## config.mk

```make
export PLATFORM = asap7
export DESIGN_NAME = polyphase_interpolator_mc
export DESIGN_NICKNAME = d
export VERILOG_FILES = /design/src/rtl/polyphase_interpolator_mc.sv
export SDC_FILE = /design/constraint.sdc
export NUM_CORES = 2
export LEC_CHECK = 0
export BUFFER_PORTS_ARGS = -buffer_cell BUFx2_ASAP7_75t_R
export CAP_MARGIN = 20
export CORE_ASPECT_RATIO = 1.4
export CORE_MARGIN = 2
export CORE_UTILIZATION = 55
export CORNER = TC
export DETAILED_ROUTE_END_ITERATION = 10
export PLACE_DENSITY = 0.78
export SLEW_MARGIN = 10
export SYNTH_ARGS = -nofsm -noshare
export SYNTH_HDL_FRONTEND = slang
export SYNTH_SLANG_ARGS = --single-unit
```

## constraint.sdc

```tcl
# times in ps, capacitances in fF
create_clock -name aclk -period 2520 [get_ports aclk]
set_input_delay 504 -clock aclk [delete_from_list [all_inputs] [get_ports aclk]]
set_output_delay 504 -clock aclk [all_outputs]
set_load 0.5 [all_outputs]
```

## src/rtl/polyphase_interpolator_mc.sv

```systemverilog
// rtl/polyphase_interpolator_mc.sv - multichannel polyphase interpolator, one time-shared MAC.
// Optional POLYPHASE_SATURATE_EN clamps the output instead of wrapping it.
module polyphase_interpolator_mc #(
   parameter int NUMBER_TAPS       = 32,
   parameter int RATE_CHANGE       = 8,
   parameter int NUM_CHANNELS      = 2,
   parameter int DATA_IN_WIDTH     = 16,
   parameter int DATA_OUT_WIDTH    = 16,
   parameter int COEFFICIENT_WIDTH = 16,
   parameter int OUTPUT_SHIFT      = 15,
   localparam int SUB_LENGTH = NUMBER_TAPS / RATE_CHANGE,
   localparam int CH_W       = (NUM_CHANNELS > 1) ? $clog2(NUM_CHANNELS) : 1,
   localparam int ADDR_W     = $clog2(NUMBER_TAPS)
) (
   input  logic                                aclk,
   input  logic                                aresetn,
   input  logic                                data_in_tvalid,
   output logic                                data_in_tready,
   input  logic signed [DATA_IN_WIDTH-1:0]     data_in_tdata,
   input  logic [CH_W-1:0]                     data_in_tid,
   input  logic                                data_in_tlast,
   output logic                                data_out_tvalid,
   input  logic                                data_out_tready,
   output logic [DATA_OUT_WIDTH-1:0]           data_out_tdata,
   output logic [CH_W-1:0]                     data_out_tid,
   output logic                                data_out_tlast,
   input  logic                                coeffs_wren,
   input  logic [ADDR_W-1:0]                   coeffs_addr,
   input  logic signed [COEFFICIENT_WIDTH-1:0] coeffs_wdata
);
   localparam int ACC_W  = DATA_IN_WIDTH + COEFFICIENT_WIDTH + $clog2(SUB_LENGTH) + 1;
   localparam int PROD_W = DATA_IN_WIDTH + COEFFICIENT_WIDTH;
   localparam int PH_W   = $clog2(RATE_CHANGE);
   localparam int JW     = (SUB_LENGTH > 1) ? $clog2(SUB_LENGTH) : 1;
   localparam int CNT_W  = $clog2(SUB_LENGTH + 2);
   localparam int FC_W   = $clog2(SUB_LENGTH + 1);

   typedef enum logic [1:0] {S_IDLE, S_MAC, S_OUT, S_FLUSH} state_t;

   state_t                        state_q, state_d;
   logic [PH_W-1:0]               phase_q, phase_d;
   logic [CNT_W-1:0]              cnt_q, cnt_d;
   logic [CH_W-1:0]               ch_q, ch_d;
   logic                          last_q, last_d;
   logic [FC_W-1:0]               flush_q, flush_d;
   logic signed [PROD_W-1:0]      prod_q, prod_d;
   logic signed [ACC_W-1:0]       acc_q, acc_d;
   logic [DATA_OUT_WIDTH-1:0]     tdata_q, tdata_d, out_val;
   logic                          tlast_q, tlast_d;
   logic                          tvalid_q, tready_q;
   logic signed [DATA_IN_WIDTH-1:0]     dl_q [NUM_CHANNELS][SUB_LENGTH];
   logic signed [COEFFICIENT_WIDTH-1:0] coef_q [NUMBER_TAPS];
   logic                          shift_en, tid_ok, accept;
   logic [CH_W-1:0]               shift_ch;
   logic signed [DATA_IN_WIDTH-1:0] shift_val;
   logic [JW-1:0]                 j_idx;
   logic [ADDR_W-1:0]             rd_addr;

   generate
      if (NUM_CHANNELS == (1 << CH_W)) begin : g_tid_full
         assign tid_ok = 1'b1;
      end else begin : g_tid_chk
         assign tid_ok = ({1'b0, data_in_tid} < NUM_CHANNELS[CH_W:0]);
      end
   endgenerate

   assign accept  = data_in_tvalid & tready_q;
   assign j_idx   = cnt_q[JW-1:0];
   assign rd_addr = ADDR_W'({j_idx, phase_q});

`ifdef POLYPHASE_SATURATE_EN
   localparam logic signed [ACC_W-1:0] OUT_MAX =
      {{(ACC_W-DATA_OUT_WIDTH+1){1'b0}}, {(DATA_OUT_WIDTH-1){1'b1}}};
   localparam logic signed [ACC_W-1:0] OUT_MIN =
      {{(ACC_W-DATA_OUT_WIDTH+1){1'b1}}, {(DATA_OUT_WIDTH-1){1'b0}}};
   logic signed [ACC_W-1:0] shifted;
   assign shifted = acc_q >>> OUTPUT_SHIFT;
   assign out_val = (shifted > OUT_MAX) ? OUT_MAX[DATA_OUT_WIDTH-1:0] :
                    (shifted < OUT_MIN) ? OUT_MIN[DATA_OUT_WIDTH-1:0] :
                    shifted[DATA_OUT_WIDTH-1:0];
`else
   assign out_val = DATA_OUT_WIDTH'(acc_q >>> OUTPUT_SHIFT);
`endif

   // Coefficient RAM survives reset; a same-cycle read sees the old word.
   always_ff @(posedge aclk) begin
      if (coeffs_wren) coef_q[coeffs_addr] <= coeffs_wdata;
   end

   always_ff @(posedge aclk or negedge aresetn) begin
      if (!aresetn) begin
         for (int c = 0; c < NUM_CHANNELS; c++)
            for (int j = 0; j < SUB_LENGTH; j++) dl_q[c][j] <= '0;
      end else if (shift_en) begin
         dl_q[shift_ch][0] <= shift_val;
         for (int j = 1; j < SUB_LENGTH; j++) dl_q[shift_ch][j] <= dl_q[shift_ch][j-1];
      end
   end

   always_comb begin
      prod_d = '0;
      if (state_q == S_MAC && cnt_q < CNT_W'(SUB_LENGTH))
         prod_d = dl_q[ch_q][j_idx] * coef_q[rd_addr];
   end

   always_comb begin
      state_d   = state_q;
      phase_d   = phase_q;
      cnt_d     = cnt_q;
      ch_d      = ch_q;
      last_d    = last_q;
      flush_d   = flush_q;
      acc_d     = acc_q;
      tdata_d   = tdata_q;
      tlast_d   = tlast_q;
      shift_en  = 1'b0;
      shift_ch  = ch_q;
      shift_val = '0;
      case (state_q)
         S_IDLE: begin
            if (accept && tid_ok) begin
               shift_en  = 1'b1;
               shift_ch  = data_in_tid;
               shift_val = data_in_tdata;
               ch_d      = data_in_tid;
               last_d    = data_in_tlast;
               flush_d   = data_in_tlast ? FC_W'(SUB_LENGTH - 1) : '0;
               phase_d   = '0;
               cnt_d     = '0;
               state_d   = S_MAC;
            end
         end
         S_MAC: begin
            // Products lag one cycle behind the tap index, so the sum completes at cnt==SUB_LENGTH.
            cnt_d = cnt_q + 1'b1;
            if (cnt_q == '0) acc_d = '0;
            else if (cnt_q <= CNT_W'(SUB_LENGTH))
               acc_d = acc_q + {{(ACC_W-PROD_W){prod_q[PROD_W-1]}}, prod_q};
            if (cnt_q == CNT_W'(SUB_LENGTH + 1)) begin
               tdata_d = out_val;
               tlast_d = last_q && (flush_q == '0) && (phase_q == PH_W'(RATE_CHANGE - 1));
               state_d = S_OUT;
            end
         end
         S_OUT: begin
            if (data_out_tready) begin
               tlast_d = 1'b0;
               if (phase_q != PH_W'(RATE_CHANGE - 1)) begin
                  phase_d = phase_q + 1'b1;
                  cnt_d   = '0;
                  state_d = S_MAC;
               end else if (flush_q != '0) begin
                  state_d = S_FLUSH;
               end else begin
                  state_d = S_IDLE;
               end
            end
         end
         S_FLUSH: begin
            shift_en = 1'b1;
            flush_d  = flush_q - 1'b1;
            phase_d  = '0;
            cnt_d    = '0;
            state_d  = S_MAC;
         end
         default: state_d = S_IDLE;
      endcase
   end

   always_ff @(posedge aclk or negedge aresetn) begin
      if (!aresetn) begin
         state_q  <= S_IDLE;
         phase_q  <= '0;
         cnt_q    <= '0;
         ch_q     <= '0;
         last_q   <= 1'b0;
         flush_q  <= '0;
         prod_q   <= '0;
         acc_q    <= '0;
         tdata_q  <= '0;
         tlast_q  <= 1'b0;
         tvalid_q <= 1'b0;
         tready_q <= 1'b0;
      end else begin
         state_q  <= state_d;
         phase_q  <= phase_d;
         cnt_q    <= cnt_d;
         ch_q     <= ch_d;
         last_q   <= last_d;
         flush_q  <= flush_d;
         prod_q   <= prod_d;
         acc_q    <= acc_d;
         tdata_q  <= tdata_d;
         tlast_q  <= tlast_d;
         tvalid_q <= (state_d == S_OUT);
         tready_q <= (state_d == S_IDLE);
      end
   end

   assign data_in_tready  = tready_q;
   assign data_out_tvalid = tvalid_q;
   assign data_out_tdata  = tdata_q;
   assign data_out_tid    = ch_q;
   assign data_out_tlast  = tlast_q;

endmodule

```

==> run metrics <==
status completed; fmax between 600 and 700 MHz; Final TNS setup 0 ps; Final Hold Fails 0; number of port buffers between 60 and 70; Crit. End Element register; Cell Area, Synth 667 um^2; largest net degree at the start of global routing 129; Mapped Cells 5375; Worst Path Class, Setup register to register; post-route cell area ~680 um^2; top cell type's share of synthesized area 0.224; Clock Pin Slew Worst Setup and Hold Paths 19 ps; Tmin final 1590 ps; fin crit share 0.631; die area 0.00151 mm^2; area leader, netlist DFFHQNx1; total gr overflow 0; Worst-Skew Late Latency 100 ps; critical path launch point type register; unique cell type count in the Yosys netlist 47; CP peak stage delay 104 ps; core footprint 0.00120 mm^2; Max clock buf depth 3; max_cap viols 0; vias in the first global route 40364; unrepaired setup endpoints after global routing no; CTS tree built; fin cells 5740; Hold Buf Count CTS 0; Crit path max-delay family adder cells; H-tree depth 2; setup bufs post-CTS 0; CP max FO 75; worst hold start dl_q[8]; clock root cell BUFx8; via-per-instance ratio 7.67; Final setup viols 0; fin nets 5603; CP bufs+invs 8; most frequent CP cell FAx1; Total Wirelength roughly 13000 um; Slew HR 0.0629; Horiz. Die Dim 33.4 um; Ant. Diodes 0; worst reg-to-reg setup slack 930 ps; WP data arrival 1666 ps; Initial Util 0.558; Worst Max-Slew Pin Slew 300 ps; antenna viol nets, final 0; Crit-path slowest cell BUFx3; chip height roughly 45 um; Hold WC Path Type register to register; via count 43998; ys flop type DFFHQNx1; detailed placement HPWL 8890 um; DRC 0; Placed Area roughly 660 um^2; first-pass GRT wire length 20900 um; Async S/R FF share, synth 0.302; fin util 0.570; wire per inst between 2 and 2.5 um; DRT iter0 DRCs about 1200; Syn-to-layout area delta 2.18%; synth warn 1; Num Clock Sinks 734; gr usage total 0.104; WP data required ~2600 ps; share of cells above drive strength 1 0.229; sequential fraction of the synthesis area 0.350; Cell Count Post-Placement 5669; Yosys reg bits 734; Worst R2R Path Depth 36; top cells by area in the synthesized netlist DFFHQNx1 (22%), DFFASRHQNx1 (13%), AO21x1 (8.8%); Top-Level Pins 64; Hold Path Stages 1; Pre-Repair DR Iteration Count 5; RePlAce Congestion 0.586; Hold Crit Endpoint dl_q[8]; RR Startpoint phase_q[0]; CTS buffer count 39; Setup Skew approximately 11 ps; post-CTS sizing 0; Post-Syn Area per Cell ~0.12 um^2; final-report max-slew violation count 0; Cell Rows 151; WP depth 36; RR Endpoint prod_q[28]
[registers in the layout (all words and copies together) (netlist names)]
name             flops
coef_q             512
data_in_tready       1
data_out_tid         1
data_out_tlast       1
last_q               1
phase_q              3
data_out_tdata      16
prod_q              31
data_out_tvalid      1
acc_q               31
dl_q               128
cnt_q                3
flush_q              3
state_q              2
[metal layers]
layer | GRT usage | share of wire | vias to the layer above | routed length [um]
M7 | 0 | 0 | - | 0
M2 | 0.225 | 0.33 | 24936 | 4370
M6 | 0 | 0 | 0 | 0
M3 | 0.244 | 0.56 | 2386 | 7400
M5 | 0.0137 | 0.017 | 2 | 225
M1 | - | - | 16507 | -
M4 | 0.0169 | 0.10 | 167 | 1330
[layout make-up]
| class | instances | area (um^2) |
|---|---|---|
| Sequential cell | 734 | 233 |
| Tap cell | 378 | 11.0 |
| Tie cell | 222 | 9.71 |
| Clock buffer | 62 | 15.2 |
| Multi-Input combinational cell | 3530 | 371 |
| Clock inverter | 7 | 0.612 |
| Inverter | 700 | 30.7 |
| Fill cell | 6187 | 514 |
| Timing Repair Buffer | 107 | 9.51 |
[synthesized netlist by cell type (all sizes together) (10+ instances only)]
cell type and n:
AND4 18, NOR2 518, OR2 53, OAI22 10, OA211 299, AND2 233, DFFASRHQN 222, OA21 197
MAJ 72, AOI21 57, FA 225, BUF 410, INV 700, XNOR2 116, DFFHQN 512, OAI21 62
XOR2 68, AO21 670, OR3 169, AND3 216, NAND2 491
[metrics by stage]
step	setup slack [ps]	hold WS (ps)
2_1_floorplan	1157	55.8
3_3_place_gp	981	58.0
3_5_place_dp	958	57.6
4_1_cts	956	58.3
5_1_grt	868	59.2
6_report	930	57.5
[cell usage in the layout, fill, tap and decap left out, types with 8 or more instances in the layout]
cell type / netlist / layout
AND2x2: 231 / 231
AND3x1: 216 / 216
AND4x1: 18 / 18
AO21x1: 669 / 668
AO22x1: 8 / 8
AO32x1: 8 / 8
AOI21x1: 57 / 57
BUFx16f: 0 / 34
BUFx2: 365 / 70
BUFx3: 24 / 37
BUFx8: 0 / 8
DFFASRHQNx1: 222 / 222
DFFHQNx1: 512 / 512
FAx1: 225 / 225
INVx1: 698 / 695
MAJx2: 72 / 72
NAND2x1: 490 / 490
NOR2x1: 518 / 518
OA211x2: 299 / 299
OA21x2: 197 / 197
OAI21x1: 62 / 62
OAI22x1: 10 / 10
OR2x2: 53 / 53
OR3x1: 169 / 169
TIEHIx1: 1 / 222
XNOR2x1: 8 / 8
XNOR2x2: 108 / 108
XOR2x2: 68 / 68
[logic make-up (layout without fill, tap and decap cells)]
group / Yosys count / count (layout) / share of synthesized area
compound gates: 1338 / 1338 / 0.203
xor+xnor: 184 / 184 / 0.0444
fa+ha+maj: 297 / 297 / 0.0830
buf+inv: 1110 / 876 / 0.0933
flops: 734 / 734 / 0.350
other cells: 1 / 222 / 0.0000656
simple gates: 1711 / 1711 / 0.226
[how the worst max path moves through the flow]
| stage | endpoint | start | slack, ps |
|---|---|---|---|
| 6_report | prod_q[28] | phase_q[0] | 930 |
| 5_1_grt | prod_q[28] | phase_q[0] | 868 |
| 3_3_place_gp | prod_q[28] | phase_q[0] | 981 |
| 3_5_place_dp | prod_q[28] | phase_q[0] | 958 |
| 4_1_cts | prod_q[28] | phase_q[0] | 956 |
| 2_1_floorplan | prod_q[28] | phase_q[1] | 1157 |
Power is left out: the tool's default activity adds up to more than one toggle a clock period on the data nets, which glitch-free logic cannot reach.
